This run uses the IHP SG13G2 PDK with a modified .lib file. The gates' delay, capacitance and power values were changed, so the results differ from those of the original IHP SG13G2. The other PDK files (.lef, .gds, wire RC) are unchanged.

<file path="src/rtl/rf_operand_fetch_pkg.sv">
// Shared constants and FSM state type for the register-file operand fetch block.
package rf_pkg;

   localparam int unsigned DATA_W   = 16;
   localparam int unsigned NUM_REGS = 16;
   localparam int unsigned ADDR_W   = $clog2(NUM_REGS);

   localparam logic [ADDR_W-1:0] ZERO_REG = '0;

   typedef enum logic [1:0] {
      IDLE  = 2'd0,
      ISSUE = 2'd1,
      WAIT  = 2'd2,
      VALID = 2'd3
   } state_t;

endpackage

</file>
<file path="src/rtl/rf_operand_fetch_if.sv">
// Request, writeback, register-file and operand-return signals of the operand fetch port set.
interface rf_operand_fetch_if;
   import rf_pkg::*;

   logic              req_valid;
   logic              req_ready;
   logic [ADDR_W-1:0] req_rs1;
   logic [ADDR_W-1:0] req_rs2;

   logic              wb_valid;
   logic [ADDR_W-1:0] wb_addr;
   logic [DATA_W-1:0] wb_data;

   logic [ADDR_W-1:0] RAddr1;
   logic [ADDR_W-1:0] RAddr2;
   logic [ADDR_W-1:0] WAddr;
   logic [DATA_W-1:0] WData;
   logic              Wen;
   logic [DATA_W-1:0] RData1;
   logic [DATA_W-1:0] RData2;

   logic              op_valid;
   logic              op_ready;
   logic [DATA_W-1:0] op_a;
   logic [DATA_W-1:0] op_b;

   // master: the operand fetch block; slave: pipeline and register file around it
   modport master (
      input  req_valid, req_rs1, req_rs2, wb_valid, wb_addr, wb_data,
             RData1, RData2, op_ready,
      output req_ready, RAddr1, RAddr2, WAddr, WData, Wen, op_valid, op_a, op_b
   );

   modport slave (
      output req_valid, req_rs1, req_rs2, wb_valid, wb_addr, wb_data,
             RData1, RData2, op_ready,
      input  req_ready, RAddr1, RAddr2, WAddr, WData, Wen, op_valid, op_a, op_b
   );

endinterface

</file>
<file path="src/rtl/rf_bypass_track.sv">
// Per-operand writeback bypass: match logic, override flag and shadow value
// covering writes the register file read cannot yet reflect.
module rf_bypass_track
   import rf_pkg::*;
(
   input  logic              clk,
   input  logic              rst_n,
   input  logic              track,
   input  logic              clear,
   input  logic [ADDR_W-1:0] rs,
   input  logic              wb_valid,
   input  logic [ADDR_W-1:0] wb_addr,
   input  logic [DATA_W-1:0] wb_data,
   input  logic [DATA_W-1:0] rdata,
   output logic              hit_c,
   output logic [DATA_W-1:0] fetched_c
);

   logic              override_q;
   logic [DATA_W-1:0] shadow_q;

   assign hit_c = track && wb_valid && (wb_addr == rs) && (rs != ZERO_REG);

   // Same-edge write beats the shadow, which beats the file's read data
   always_comb begin
      fetched_c = rdata;
      if (rs == ZERO_REG) begin
         fetched_c = '0;
      end else if (hit_c) begin
         fetched_c = wb_data;
      end else if (override_q) begin
         fetched_c = shadow_q;
      end
   end

   // A new accept restarts tracking, but a write on the accepting edge still counts
   always_ff @(posedge clk) begin
      if (!rst_n) begin
         override_q <= 1'b0;
         shadow_q   <= '0;
      end else if (clear) begin
         override_q <= hit_c;
         shadow_q   <= hit_c ? wb_data : '0;
      end else if (hit_c) begin
         override_q <= 1'b1;
         shadow_q   <= wb_data;
      end
   end

endmodule

</file>
<file path="src/rtl/rf_operand_fetch.sv">
// Register-file operand fetch initiator: issues reads, bypasses in-flight writebacks,
// returns operand pairs via valid/ready. Optional bypass counter under RF_BYPASS_CNT_EN.
module rf_operand_fetch
   import rf_pkg::*;
(
   input  logic               Clock,
   input  logic               Reset,
   rf_operand_fetch_if.master bus
`ifdef RF_BYPASS_CNT_EN
   ,
   output logic [15:0]        bypass_cnt
`endif
);

   state_t            state_q;
   state_t            state_d;
   logic              accept_c;
   logic              track_c;
   logic              hit1_c;
   logic              hit2_c;
   logic [ADDR_W-1:0] rs1_sel_c;
   logic [ADDR_W-1:0] rs2_sel_c;
   logic [DATA_W-1:0] fetch1_c;
   logic [DATA_W-1:0] fetch2_c;

   // Next state and request acceptance
   always_comb begin
      state_d       = state_q;
      bus.req_ready = 1'b0;
      case (state_q)
         IDLE: begin
            bus.req_ready = 1'b1;
            if (bus.req_valid) state_d = ISSUE;
         end
         ISSUE: state_d = WAIT;
         WAIT:  state_d = VALID;
         VALID: begin
            if (bus.op_ready) begin
               bus.req_ready = 1'b1;
               state_d       = bus.req_valid ? ISSUE : IDLE;
            end
         end
         default: state_d = IDLE;
      endcase
   end

   always_ff @(posedge Clock) begin
      if (!Reset) state_q <= IDLE;
      else        state_q <= state_d;
   end

   assign accept_c  = bus.req_valid && bus.req_ready;
   // Bypass window: accepting edge through VALID, closed once the pair is consumed
   assign track_c   = accept_c || (state_q == ISSUE) || (state_q == WAIT) ||
                      ((state_q == VALID) && !bus.op_ready);
   assign rs1_sel_c = accept_c ? bus.req_rs1 : bus.RAddr1;
   assign rs2_sel_c = accept_c ? bus.req_rs2 : bus.RAddr2;

   rf_bypass_track u_track_a (
      .clk       (Clock),
      .rst_n     (Reset),
      .track     (track_c),
      .clear     (accept_c),
      .rs        (rs1_sel_c),
      .wb_valid  (bus.wb_valid),
      .wb_addr   (bus.wb_addr),
      .wb_data   (bus.wb_data),
      .rdata     (bus.RData1),
      .hit_c     (hit1_c),
      .fetched_c (fetch1_c)
   );

   rf_bypass_track u_track_b (
      .clk       (Clock),
      .rst_n     (Reset),
      .track     (track_c),
      .clear     (accept_c),
      .rs        (rs2_sel_c),
      .wb_valid  (bus.wb_valid),
      .wb_addr   (bus.wb_addr),
      .wb_data   (bus.wb_data),
      .rdata     (bus.RData2),
      .hit_c     (hit2_c),
      .fetched_c (fetch2_c)
   );

   // Write port staging, read address latch and operand return registers
   always_ff @(posedge Clock) begin
      if (!Reset) begin
         bus.Wen      <= 1'b0;
         bus.WAddr    <= '0;
         bus.WData    <= '0;
         bus.RAddr1   <= '0;
         bus.RAddr2   <= '0;
         bus.op_valid <= 1'b0;
         bus.op_a     <= '0;
         bus.op_b     <= '0;
      end else begin
         bus.Wen   <= bus.wb_valid;
         bus.WAddr <= bus.wb_addr;
         bus.WData <= bus.wb_data;
         if (accept_c) begin
            bus.RAddr1 <= bus.req_rs1;
            bus.RAddr2 <= bus.req_rs2;
         end
         if (state_q == WAIT) begin
            bus.op_valid <= 1'b1;
            bus.op_a     <= fetch1_c;
            bus.op_b     <= fetch2_c;
         end else if (state_q == VALID) begin
            if (bus.op_ready) bus.op_valid <= 1'b0;
            if (hit1_c && !bus.op_ready) bus.op_a <= bus.wb_data;
            if (hit2_c && !bus.op_ready) bus.op_b <= bus.wb_data;
         end
      end
   end

`ifdef RF_BYPASS_CNT_EN
   // Edges with at least one operand override; wraps naturally
   always_ff @(posedge Clock) begin
      if (!Reset)                bypass_cnt <= '0;
      else if (hit1_c || hit2_c) bypass_cnt <= bypass_cnt + 16'd1;
   end
`endif

endmodule
</file>
<file path="src/flat_wrapper.sv">
// flat-port wrapper written by rule: the top's interface ports become plain ports
module rf_operand_fetch_flat import rf_pkg::*;
  (Clock, Reset, bus_req_valid, bus_req_rs1, bus_req_rs2, bus_wb_valid, bus_wb_addr, bus_wb_data, bus_RData1, bus_RData2, bus_op_ready, bus_req_ready, bus_RAddr1, bus_RAddr2, bus_WAddr, bus_WData, bus_Wen, bus_op_valid, bus_op_a, bus_op_b);
  rf_operand_fetch_if bus_i ();
  input  logic Clock;
  input  logic Reset;
  input wire logic [$bits(bus_i.req_valid)-1:0] bus_req_valid;
  input wire logic [$bits(bus_i.req_rs1)-1:0] bus_req_rs1;
  input wire logic [$bits(bus_i.req_rs2)-1:0] bus_req_rs2;
  input wire logic [$bits(bus_i.wb_valid)-1:0] bus_wb_valid;
  input wire logic [$bits(bus_i.wb_addr)-1:0] bus_wb_addr;
  input wire logic [$bits(bus_i.wb_data)-1:0] bus_wb_data;
  input wire logic [$bits(bus_i.RData1)-1:0] bus_RData1;
  input wire logic [$bits(bus_i.RData2)-1:0] bus_RData2;
  input wire logic [$bits(bus_i.op_ready)-1:0] bus_op_ready;
  output wire logic [$bits(bus_i.req_ready)-1:0] bus_req_ready;
  output wire logic [$bits(bus_i.RAddr1)-1:0] bus_RAddr1;
  output wire logic [$bits(bus_i.RAddr2)-1:0] bus_RAddr2;
  output wire logic [$bits(bus_i.WAddr)-1:0] bus_WAddr;
  output wire logic [$bits(bus_i.WData)-1:0] bus_WData;
  output wire logic [$bits(bus_i.Wen)-1:0] bus_Wen;
  output wire logic [$bits(bus_i.op_valid)-1:0] bus_op_valid;
  output wire logic [$bits(bus_i.op_a)-1:0] bus_op_a;
  output wire logic [$bits(bus_i.op_b)-1:0] bus_op_b;
  assign bus_i.req_valid = bus_req_valid;
  assign bus_i.req_rs1 = bus_req_rs1;
  assign bus_i.req_rs2 = bus_req_rs2;
  assign bus_i.wb_valid = bus_wb_valid;
  assign bus_i.wb_addr = bus_wb_addr;
  assign bus_i.wb_data = bus_wb_data;
  assign bus_i.RData1 = bus_RData1;
  assign bus_i.RData2 = bus_RData2;
  assign bus_i.op_ready = bus_op_ready;
  assign bus_req_ready = bus_i.req_ready;
  assign bus_RAddr1 = bus_i.RAddr1;
  assign bus_RAddr2 = bus_i.RAddr2;
  assign bus_WAddr = bus_i.WAddr;
  assign bus_WData = bus_i.WData;
  assign bus_Wen = bus_i.Wen;
  assign bus_op_valid = bus_i.op_valid;
  assign bus_op_a = bus_i.op_a;
  assign bus_op_b = bus_i.op_b;
  rf_operand_fetch u_core (.Clock(Clock), .Reset(Reset), .bus(bus_i));
endmodule
</file>
<file path="config.mk">
export PLATFORM = ihp-sg13g2
export DESIGN_NAME = rf_operand_fetch_flat
export DESIGN_NICKNAME = d
export VERILOG_FILES = /design/src/rtl/rf_operand_fetch_pkg.sv /design/src/rtl/rf_operand_fetch_if.sv /design/src/rtl/rf_bypass_track.sv /design/src/rtl/rf_operand_fetch.sv /design/src/flat_wrapper.sv
export SDC_FILE = /design/constraint.sdc
export NUM_CORES = 1
export LEC_CHECK = 0
export ABC_AREA = 1
export BUFFER_PORTS_ARGS = -buffer_cell sg13g2_buf_4
export CORE_ASPECT_RATIO = 1.25
export CORE_MARGIN = 24
export CORE_UTILIZATION = 58
export CTS_BUF_LIST = sg13g2_buf_4
export CTS_CLUSTER_DIAMETER = 120
export DETAILED_ROUTE_END_ITERATION = 8
export LIB_FILES = /design/modified/sg13g2_stdcell_typ_1p20V_25C.lib
export PLACE_DENSITY = 0.95
export SLEW_MARGIN = 20
export SYNTH_ARGS = -nofsm -noshare
export SYNTH_HDL_FRONTEND = slang
export SYNTH_SLANG_ARGS = --single-unit
</file>
<file path="constraint.sdc">
create_clock -name Clock -period 1.75 [get_ports Clock]
set_input_delay 0.2625 -clock Clock [delete_from_list [all_inputs] [get_ports Clock]]
set_output_delay 0.2625 -clock Clock [all_outputs]
set_load 0.02 [all_outputs]
</file>
<file path="ihp-sg13g2_excerpts/config.mk">
# Some lines of ihp-sg13g2/config.mk
# A value set with ?= is a default, which the design's own settings replace.
export DONT_USE_CELLS += \
sg13g2_lgcp_1 \
sg13g2_sighold \
sg13g2_slgcp_1 \
sg13g2_dfrbp_2
export IO_PLACER_V ?= Metal2
export IO_PLACER_H ?= Metal3
export MIN_ROUTING_LAYER    ?= Metal2
export MAX_ROUTING_LAYER    ?= Metal5
</file>
<file path="ihp-sg13g2_excerpts/tech.lef">
# Some lines of ihp-sg13g2/lef/sg13g2_tech.lef
LAYER Metal1
  TYPE ROUTING ;
  DIRECTION HORIZONTAL ;
  PITCH 0.42 ;
  WIDTH 0.16 ;
END Metal1
LAYER Metal2
  TYPE ROUTING ;
  DIRECTION VERTICAL ;
  PITCH 0.48 ;
  WIDTH 0.20 ;
END Metal2
LAYER Metal3
  TYPE ROUTING ;
  DIRECTION HORIZONTAL ;
  PITCH 0.42 ;
  WIDTH 0.20 ;
END Metal3
LAYER Metal4
  TYPE ROUTING ;
  DIRECTION VERTICAL ;
  PITCH 0.48 ;
  WIDTH 0.20 ;
END Metal4
LAYER Metal5
  TYPE ROUTING ;
  DIRECTION HORIZONTAL ;
  PITCH 0.42 ;
  WIDTH 0.20 ;
END Metal5
# Some lines of ihp-sg13g2/lef/sg13g2_stdcell.lef
SITE CoreSite
  CLASS CORE ;
  SIZE 0.48 BY 3.78 ;
END CoreSite
</file>
<file path="ihp-sg13g2_excerpts/setRC.tcl">
# Some lines of ihp-sg13g2/setRC.tcl
# Resistance in kohm and capacitance in pF, per um of wire. Final timing uses extracted values instead.
set_layer_rc -layer Metal2 -resistance 2.53519E-03 -capacitance 1.69121E-04
set_layer_rc -layer Metal3 -resistance 1.54329E-03 -capacitance 1.82832E-04
set_layer_rc -layer Metal4 -resistance 6.31424E-04 -capacitance 1.66454E-04
set_layer_rc -layer Metal5 -resistance 6.84051E-04 -capacitance 8.57431E-05
set_wire_rc -signal -resistance 2.07259E-03 -capacitance 1.73072E-04
set_wire_rc -clock -resistance 2.48603E-03 -capacitance 1.44812E-04
</file>
<file path="ihp-sg13g2_excerpts/modified/cells.lib">
/* modified .lib (not the original values) */
/* Excerpt of the modified library that the flow read. It holds, for a selection of cell families,
   the type with the most instances after synthesis. Some cells of the worst setup path after
   synthesis are included. Some of that path's arcs have their delay table, with only the index
   points near the path's slews and loads. Further tables are examples, with their first few index
   points only. Everything else is left out. */
/* /design/modified/sg13g2_stdcell_typ_1p20V_25C.lib (modified) */
library (sg13g2_stdcell_typ_1p20V_25C) {
  delay_model : table_lookup;
  capacitive_load_unit (1,pf);
  leakage_power_unit : "1pW";
  time_unit : "1ns";
  voltage_unit : "1V";
  input_threshold_pct_fall : 50;
  input_threshold_pct_rise : 50;
  nom_voltage : 1.2;
  output_threshold_pct_fall : 50;
  output_threshold_pct_rise : 50;
  slew_lower_threshold_pct_fall : 20;
  slew_lower_threshold_pct_rise : 20;
  slew_upper_threshold_pct_fall : 80;
  slew_upper_threshold_pct_rise : 80;
  power_lut_template (POWER_7x7ds1) {
    variable_1 : input_transition_time;
    variable_2 : total_output_net_capacitance;
  }
  lu_table_template (TIMING_DELAY_7x7ds1) {
    variable_1 : input_net_transition;
    variable_2 : total_output_net_capacitance;
  }
  power_lut_template (passive_POWER_7x1ds1) {
    variable_1 : input_transition_time;
  }
  cell (sg13g2_a21oi_1) {
    area : 9.072;
    cell_leakage_power : 209.493;
    pin (Y) {
      direction : "output";
      function : "!((A1*A2)+B1)";
      max_capacitance : 0.3;
      timing () {
        related_pin : "A1";
        timing_sense : negative_unate;
        timing_type : combinational;
        cell_rise (TIMING_DELAY_7x7ds1) {
          index_1 ("0.0186, 0.0966, 0.174");
          index_2 ("0.001, 0.0234");
          values ( \
            "0.0609833, 0.232314", \
            "0.0944421, 0.274511", \
            "0.112758, 0.309988" \
          );
        }
      }
    }
    pin (A1) {
      direction : "input";
      capacitance : 0.00286322;
    }
    pin (A2) {
      direction : "input";
      capacitance : 0.00289702;
    }
    pin (B1) {
      direction : "input";
      capacitance : 0.00273438;
    }
  }
  cell (sg13g2_buf_1) {
    area : 7.2576;
    cell_leakage_power : 196.364;
    pin (X) {
      direction : "output";
      function : "A";
      max_capacitance : 0.3;
    }
    pin (A) {
      direction : "input";
      capacitance : 0.00244446;
    }
  }
  cell (sg13g2_buf_8) {
    area : 23.5872;
    pin (X) {
      direction : "output";
      function : "A";
      max_capacitance : 2.4;
      timing () {
        related_pin : "A";
        timing_sense : positive_unate;
        timing_type : combinational;
        cell_rise (TIMING_DELAY_7x7ds1) {
          index_1 ("0.0186, 0.0966");
          index_2 ("0.001, 0.1872, 0.312");
          values ( \
            "0.0469311, 0.108117, 0.144966", \
            "0.0786899, 0.140864, 0.177587" \
          );
        }
      }
    }
    pin (A) {
      direction : "input";
      capacitance : 0.00925104;
    }
  }
  cell (sg13g2_dfrbpq_1) {
    area : 48.9888;
    cell_leakage_power : 622.83;
    pin (Q) {
      direction : "output";
      function : "IQ";
      max_capacitance : 0.3;
      timing () {
        related_pin : "CLK";
        timing_sense : non_unate;
        timing_type : rising_edge;
        cell_rise (TIMING_DELAY_7x7ds1) {
          index_1 ("0.0186, 0.0966");
          index_2 ("0.001, 0.0234, 0.039");
          values ( \
            "0.135991, 0.192754, 0.230439", \
            "0.168678, 0.225941, 0.263727" \
          );
        }
      }
    }
    pin (CLK) {
      direction : "input";
      capacitance : 0.00340671;
      internal_power () {
        rise_power (passive_POWER_7x1ds1) {
          index_1 ("0.0186, 0.0966");
          values ( \
            "0.0079537, 0.00767556" \
          );
        }
      }
    }
    pin (D) {
      direction : "input";
      capacitance : 0.00174613;
    }
    pin (RESET_B) {
      direction : "input";
      capacitance : 0.00625659;
    }
    ff (IQ,IQN) {
      clear : "RESET_B'";
      clocked_on : "CLK";
      next_state : "D";
    }
  }
  cell (sg13g2_inv_1) {
    area : 5.4432;
    cell_leakage_power : 97.655;
    pin (Y) {
      direction : "output";
      function : "!(A)";
      max_capacitance : 0.3;
      timing () {
        related_pin : "A";
        timing_sense : negative_unate;
        timing_type : combinational;
        cell_fall (TIMING_DELAY_7x7ds1) {
          index_1 ("0.0186, 0.0966");
          index_2 ("0.001, 0.0234");
          values ( \
            "0.0212757, 0.0771986", \
            "0.0424621, 0.1261" \
          );
        }
      }
    }
    pin (A) {
      direction : "input";
      capacitance : 0.00338359;
    }
  }
  cell (sg13g2_nand2_1) {
    area : 7.2576;
    cell_leakage_power : 129.993;
    pin (Y) {
      direction : "output";
      function : "!(A*B)";
      max_capacitance : 0.3;
    }
    pin (A) {
      direction : "input";
      capacitance : 0.00331882;
    }
    pin (B) {
      direction : "input";
      capacitance : 0.00342484;
    }
  }
  cell (sg13g2_nand2_2) {
    area : 10.8864;
    pin (Y) {
      direction : "output";
      function : "!(A*B)";
      max_capacitance : 0.6;
      timing () {
        related_pin : "B";
        timing_sense : negative_unate;
        timing_type : combinational;
        cell_fall (TIMING_DELAY_7x7ds1) {
          index_1 ("0.0186, 0.0966, 0.174");
          index_2 ("0.001, 0.0468");
          values ( \
            "0.034546, 0.137181", \
            "0.0590762, 0.175258", \
            "0.0728481, 0.207754" \
          );
        }
      }
    }
    pin (A) {
      direction : "input";
      capacitance : 0.00643036;
    }
    pin (B) {
      direction : "input";
      capacitance : 0.0065701;
    }
  }
  cell (sg13g2_nor2_1) {
    area : 7.2576;
    cell_leakage_power : 134.336;
    pin (Y) {
      direction : "output";
      function : "!(A+B)";
      max_capacitance : 0.3;
      internal_power () {
        related_pin : "B";
        rise_power (POWER_7x7ds1) {
          index_1 ("0.0186, 0.0966, 0.174");
          index_2 ("0.001, 0.0234");
          values ( \
            "0.00264085, 0.00313479", \
            "0.00254223, 0.00283533", \
            "0.0027244, 0.00280918" \
          );
        }
      }
    }
    pin (A) {
      direction : "input";
      capacitance : 0.00255417;
    }
    pin (B) {
      direction : "input";
      capacitance : 0.00245201;
    }
  }
  cell (sg13g2_nor3_1) {
    area : 9.072;
    pin (Y) {
      direction : "output";
      function : "!(A+B+C)";
      max_capacitance : 0.3;
      timing () {
        related_pin : "C";
        timing_sense : negative_unate;
        timing_type : combinational;
        cell_rise (TIMING_DELAY_7x7ds1) {
          index_1 ("0.0186, 0.0966, 0.174");
          index_2 ("0.001, 0.0234, 0.039");
          values ( \
            "0.0461748, 0.214959, 0.329714", \
            "0.0671395, 0.239669, 0.354875", \
            "0.0809741, 0.265143, 0.380087" \
          );
        }
      }
    }
    pin (A) {
      direction : "input";
      capacitance : 0.00252922;
    }
    pin (B) {
      direction : "input";
      capacitance : 0.0025387;
    }
    pin (C) {
      direction : "input";
      capacitance : 0.00243496;
    }
  }
  cell (sg13g2_nor3_2) {
    area : 16.3296;
    pin (Y) {
      direction : "output";
      function : "!(A+B+C)";
      max_capacitance : 0.6;
      timing () {
        related_pin : "C";
        timing_sense : negative_unate;
        timing_type : combinational;
        cell_fall (TIMING_DELAY_7x7ds1) {
          index_1 ("0.0186, 0.0966, 0.174");
          index_2 ("0.001, 0.0468");
          values ( \
            "0.0184093, 0.0630326", \
            "0.036448, 0.102027", \
            "0.0456881, 0.131205" \
          );
        }
      }
    }
    pin (A) {
      direction : "input";
      capacitance : 0.00483814;
    }
    pin (B) {
      direction : "input";
      capacitance : 0.00483151;
    }
    pin (C) {
      direction : "input";
      capacitance : 0.00468035;
    }
  }
  cell (sg13g2_o21ai_1) {
    area : 9.072;
    cell_leakage_power : 243.149;
    pin (Y) {
      direction : "output";
      function : "!((A1+A2)*B1)";
      max_capacitance : 0.3;
      timing () {
        related_pin : "A1";
        timing_sense : negative_unate;
        timing_type : combinational;
        cell_rise (TIMING_DELAY_7x7ds1) {
          index_1 ("0.0186, 0.0966");
          index_2 ("0.001, 0.0234");
          values ( \
            "0.0521364, 0.174429", \
            "0.0743717, 0.199705" \
          );
        }
      }
      internal_power () {
        related_pin : "B1";
        rise_power (POWER_7x7ds1) {
          index_1 ("0.0186, 0.0966");
          index_2 ("0.001, 0.0234");
          values ( \
            "0.00189875, 0.00247455", \
            "0.0017268, 0.00220992" \
          );
        }
      }
    }
    pin (A1) {
      direction : "input";
      capacitance : 0.00320297;
    }
    pin (A2) {
      direction : "input";
      capacitance : 0.00317357;
    }
    pin (B1) {
      direction : "input";
      capacitance : 0.00304915;
    }
  }
  cell (sg13g2_tiehi) {
    area : 7.2576;
    cell_leakage_power : 113.81;
    pin (L_HI) {
      direction : "output";
      function : "1";
    }
  }
}
</file>
The following results are with the modified .lib, not the original.
== Cells and area after synthesis, for the excerpt's cell types ==
Instances and area
  nor2_1: number 152, area 1103.2 µm²
  nor3_1: number 125, area 1134.0 µm²
  dfrbpq_1: number 98, area 4800.9 µm²
  inv_1: number 86, area 468.1 µm²
  o21ai_1: number 70, area 635.0 µm²
  nand2_1: number 49, area 355.6 µm²
  a21oi_1: number 35, area 317.5 µm²
  buf_1: number 33, area 239.5 µm²
  nor3_2: number 30, area 489.9 µm²
  buf_8: number 8, area 188.7 µm²
  nand2_2: number 3, area 32.7 µm²
  tiehi: number 1, area 7.3 µm²
  types not in the excerpt (9): number 118, area 1193.9 µm²
  all cells: number 808, area 10966.2 µm²

== Slew, load and delay along the worst setup path after synthesis ==
Ideal clock, no wire load.
Start of the path
  kind: in2reg
  input arrival: 0.2625 ns
Arcs
  nand2_2: pins B to Y, edges rise to fall, input slew 0.0000 ns, fanout 2, load 0.0075 pF, cell delay 0.0428 ns
  nor2b_2: pins A to Y, edges fall to rise, input slew 0.0457 ns, fanout 1, load 0.0049 pF, cell delay 0.0419 ns
  nor2b_2: pins A to Y, edges rise to fall, input slew 0.0364 ns, fanout 4, load 0.0132 pF, cell delay 0.0344 ns
  nor2_2: pins B to Y, edges fall to rise, input slew 0.0319 ns, fanout 5, load 0.0195 pF, cell delay 0.0779 ns
  buf_8: pins A to X, edges rise to rise, input slew 0.0827 ns, fanout 10, load 0.0354 pF, cell delay 0.0845 ns
  nor2b_2: pins A to Y, edges rise to fall, input slew 0.0283 ns, fanout 2, load 0.0070 pF, cell delay 0.0254 ns
  nor2_2: pins B to Y, edges fall to rise, input slew 0.0250 ns, fanout 3, load 0.0082 pF, cell delay 0.0461 ns
  nor2_1: pins B to Y, edges rise to fall, input slew 0.0444 ns, fanout 2, load 0.0048 pF, cell delay 0.0328 ns
  nor3_1: pins C to Y, edges fall to rise, input slew 0.0229 ns, fanout 1, load 0.0068 pF, cell delay 0.0914 ns
  nand2_2: pins B to Y, edges rise to fall, input slew 0.1057 ns, fanout 8, load 0.0215 pF, cell delay 0.1138 ns
  nor3_2: pins C to Y, edges fall to rise, input slew 0.0842 ns, fanout 1, load 0.0094 pF, cell delay 0.0880 ns
  buf_8: pins A to X, edges rise to rise, input slew 0.0870 ns, fanout 5, load 0.0425 pF, cell delay 0.0886 ns
  buf_8: pins A to X, edges rise to rise, input slew 0.0313 ns, fanout 10, load 0.0394 pF, cell delay 0.0647 ns
  nor3_2: pins C to Y, edges rise to fall, input slew 0.0281 ns, fanout 1, load 0.0046 pF, cell delay 0.0243 ns
  nor2_2: pins B to Y, edges fall to rise, input slew 0.0315 ns, fanout 1, load 0.0034 pF, cell delay 0.0354 ns
  inv_1: pins A to Y, edges rise to fall, input slew 0.0317 ns, fanout 1, load 0.0046 pF, cell delay 0.0345 ns
  nor2_2: pins B to Y, edges fall to rise, input slew 0.0248 ns, fanout 1, load 0.0017 pF, cell delay 0.0294 ns
End of the path
  arrival time: 1.2186 ns
  required time: 1.6487 ns
  setup slack: 0.4302 ns

The following results are with the modified .lib, not the original.
==> out/qor.csv <==
stage,metric,value,unit
logic_synthesis,largest family of logic cells by synthesized area,simple AND/OR/NAND/NOR gates,
min_path,hold crit path type,input pin to flip-flop,
routing,Post-route DRC,0,
global_routing,GRT overflow,0,
logic_synthesis,Synth Cell Area,11000,um2
die,row count,40,
worst_setup_path,Critical Path AT,1.77,ns
routing,via-per-instance ratio,5.66,
routing,TritonRoute pass-1 iters,5,
logic_synthesis,Synth Instances,808,
clock_tree,clk buf depth,2,
worst_setup_path,CP cell instances,nor2_2 > inv_1 > nor2b_2 > nor2_2 > buf_1 > nor2b_1 > nor2_1 > nand2_1 > nor2_1 > nor2_2 > nand2_2 > buf_1 > buf_1 > nor3_1 > nor3_1 > nor2_1 > nor2_1,
timing,max-fanout violation count,1,
global_routing,first-pass GRT wire length,39.6,mm
status,failing checks,fanout limit,
routing,DR WL/cell,23.9,um
timing,"Min Clock Period, post-route",1.62,ns
worst_setup_path,Worst Setup End Kind,flip-flop,
logic_synthesis,Synth area leaders,"dfrbpq_1 (44%), nor3_1 (10%), nor2_1 (10%)",
routing,Iteration-0 DRC Markers,501,
die,Initial Util,59.0,%
die,Die W,171,um
logic_synthesis,Seq cells post-synth,98,
clock_tree,cts hold-fix bufs,0,
timing,final hold vios,0,
clock_tree,Clock transition at path regs,0.04,ns
cells_and_area,"commonest non-fill, non-tap cell in the layout",nor2_1,
worst_setup_path,Worst Path Required,1.90,ns
global_routing,GR Util Metal4,0.947,%
logic_synthesis,register area share after synthesis,43.8,%
worst_setup_path,Setup crit start kind,flip-flop,
routing,Routed Antenna Nets,0,
timing,setup repair after global routing missed its margin,no,
global_routing,Metal2 usage,26.7,%
die,tap cells,0,
logic_synthesis,Avg Inst Size Synth,13.6,um2
worst_setup_path,CP dominant cell by count,nor2_1,
routing,WL final,26.2,mm
clock_tree,"Clk Latency, worst-skew pair",0.26,ns
power,Internal,0.00302,W
cells_and_area,fin nets,1148,
run,Max-Cap Viols,0,
worst_setup_path,largest stage delay on the critical path,0.19,ns
power,Switch Pwr,0.00115,W
power,worst-case vdd ir drop,4.68,mV
logic_synthesis,simple-gate share of the synthesized area,37.2,%
placed_design,gp weighted congestion,0.524,
logic_synthesis,share of the synthesized area in the top cell type,43.8,%
power,clock power share,22.3,%
placed_design,Placed Area,13600,um2
logic_synthesis,post-synthesis mux area share,0,%
global_routing,Metal3 Use GR,14.3,%
timing,Final Max Slew Viols,0,
global_routing,gr usage total,10.2,%
clock_tree,H-tree levels,4,
cells_and_area,share of layout cells above drive strength 1,21.3,%
clock_tree,CTS tree,built,
power,Comb power frac,21.9,%
timing,FMAX,617,MHz
die,Die Height,202,um
clock_tree,root buffer cell,buf_4,
clock_tree,TritonCTS Sinks,98,
cells_and_area,# diodes,0,
cells_and_area,utilization after layout,75.1,%
routing,WL Metal2,13.4,mm
logic_synthesis,yosys warns,1,
timing,Worst-Margin Slew,0.298,ns
worst_setup_path,Crit Path Class,flip-flop to flip-flop,
placed_design,Post-DP HPWL,21.6,mm
routing,WL Metal3,10.3,mm
power,Sequential Power Share,55.8,%
cells_and_area,"commonest non-fill, non-tap cells in the layout","nor2_1 (152), buf_4 (144), nor3_1 (125)",
power,pwr dens,299,nW/um2
die,I/O pins,128,
timing,final hold slack,0.143,ns
global_routing,GR peak layer,Metal2,
global_routing,largest net degree at the start of global routing,17,
global_routing,initial antenna violation count,0,
timing,# setup viols final,0,
power,switching part of the total,27.6,%
die,core area,18600,um2
routing,Metal4 routed WL,2.46,mm
status,outcome,"finished, violations left",
cells_and_area,post-route cell area,14000,um2
routing,Via Count,6200,
timing,"Period Utilization, post-route",92.6,%
global_routing,vias in the first global route,5870,
timing,setup clock skew after layout,0.00753,ns
timing,setup TNS,0,ns
logic_synthesis,Synth cell types,21,
logic_synthesis,complex-gate fraction of the synthesized area,8.82,%
logic_synthesis,Synth area leader,dfrbpq_1,
logic_synthesis,XOR/XNOR Fraction of Synth Area,0,%
timing,Slew HR,88.1,%
clock_tree,TritonCTS Buffers,17,
cells_and_area,Layout Area Growth over Synthesis,27.3,%
die,Die ar.,34500,um2
worst_setup_path,highest-delay cell along the critical path,dfrbpq_1,
power,Static Leak,673,nW
placed_design,port bufs,127,
worst_setup_path,crit path max fanout,7,
-- sequential cells by signal, indices dropped and copies added (netlist names) --
signal                       count
u_core.bus.op_a                 16
u_core.bus.WData                16
u_core.bus.RAddr2                4
u_core.u_track_a.shadow_q       16
u_core.bus.WAddr                 4
u_core.u_track_b.shadow_q       16
u_core.state_q                   2
u_core.u_track_b.override_q      1
u_core.bus.RAddr1                4
u_core.bus.op_b                 16
u_core.bus.Wen                   1
u_core.bus.op_valid              1
u_core.u_track_a.override_q      1
-- layer usage --
metal,vias up,share of wire (%)
Metal5,-,0.15
Metal4,11,9.4
Metal3,348,39
Metal2,2729,51
Metal1,3112,-
-- final cells by class --
class | instances | area [um2]
Fill cell | 841 | 4620
Clock buffer | 17 | 247
Timing Repair Buffer | 216 | 2580
Tie cell | 98 | 711
Clock inverter | 14 | 76.2
Sequential cell | 98 | 4800
Inverter | 90 | 497
Multi-Input combinational cell | 562 | 5050
-- logic make-up after synthesis --
group,Yosys count
AOI/OAI and AO/OA,106
buffers and inverters,147
DFF,98
other,1
and+or+nand+nor,456
-- worst paths after layout --
| path | start | endpoint | slack [ns] | cells past startpoint |
|---|---|---|---|---|
| worst max-delay path | u_core.state_q[1] | u_core.bus.op_a[7] | 0.13 | 17 |
| worst min register to register | u_core.u_track_a.shadow_q[15] | u_core.u_track_a.shadow_q[15] | 0.31 | 2 |
| worst max register to register | u_core.state_q[1] | u_core.bus.op_a[7] | 0.13 | 17 |
| worst min-delay path | bus_wb_valid | u_core.bus.Wen | 0.14 | 2 |
-- worst max-delay path, delay by kind of cell (launching register included) --
kind,cells,cell delay [ns]
simple gates,13,0.91
buf+inv,4,0.42
flops,1,0.19
-- power groups by stage --
stage               sequential [W]  clock [W]  combinational [W]
floorplan                  0.00241          0           0.000487
global placement           0.00236          0           0.000876
detailed placement         0.00236          0           0.000897
CTS                        0.00233   0.000943           0.000901
global route               0.00234    0.00102           0.000998
finish                     0.00233   0.000929           0.000914
-- what timing repair did --
| action | in CTS | in global routing |
|---|---|---|
| resized for setup | 0 | 1 |
| setup buffers | 0 | 2 |
| setup endpoints to repair | 0 | 19 |
-- Yosys cell counts --
master and instances:
nor2_1 152, nor3_1 125, dfrbpq_1 98, inv_1 86
o21ai_1 70, nor2b_1 53, nand2_1 49, nor2_2 36
a21oi_1 35, buf_1 33, nor3_2 30, buf_2 14
buf_8 8, nor2b_2 5, inv_2 4, nand2_2 3
nand2b_1 3, a221oi_1 1, buf_16 1, buf_4 1
tiehi 1
-- metrics by stage --
step           instances  setup slack (ns)  total power [W]
3_5_place_dp        1062          0.000105          0.00326
3_3_place_gp        1062            0.0878          0.00323
6_report            1095             0.130          0.00417
4_1_cts             1093             0.102          0.00418
2_1_floorplan        905             0.430          0.00289
5_1_grt             1095            0.0194          0.00436
Note: power is estimated with default switching activity, not from simulation.
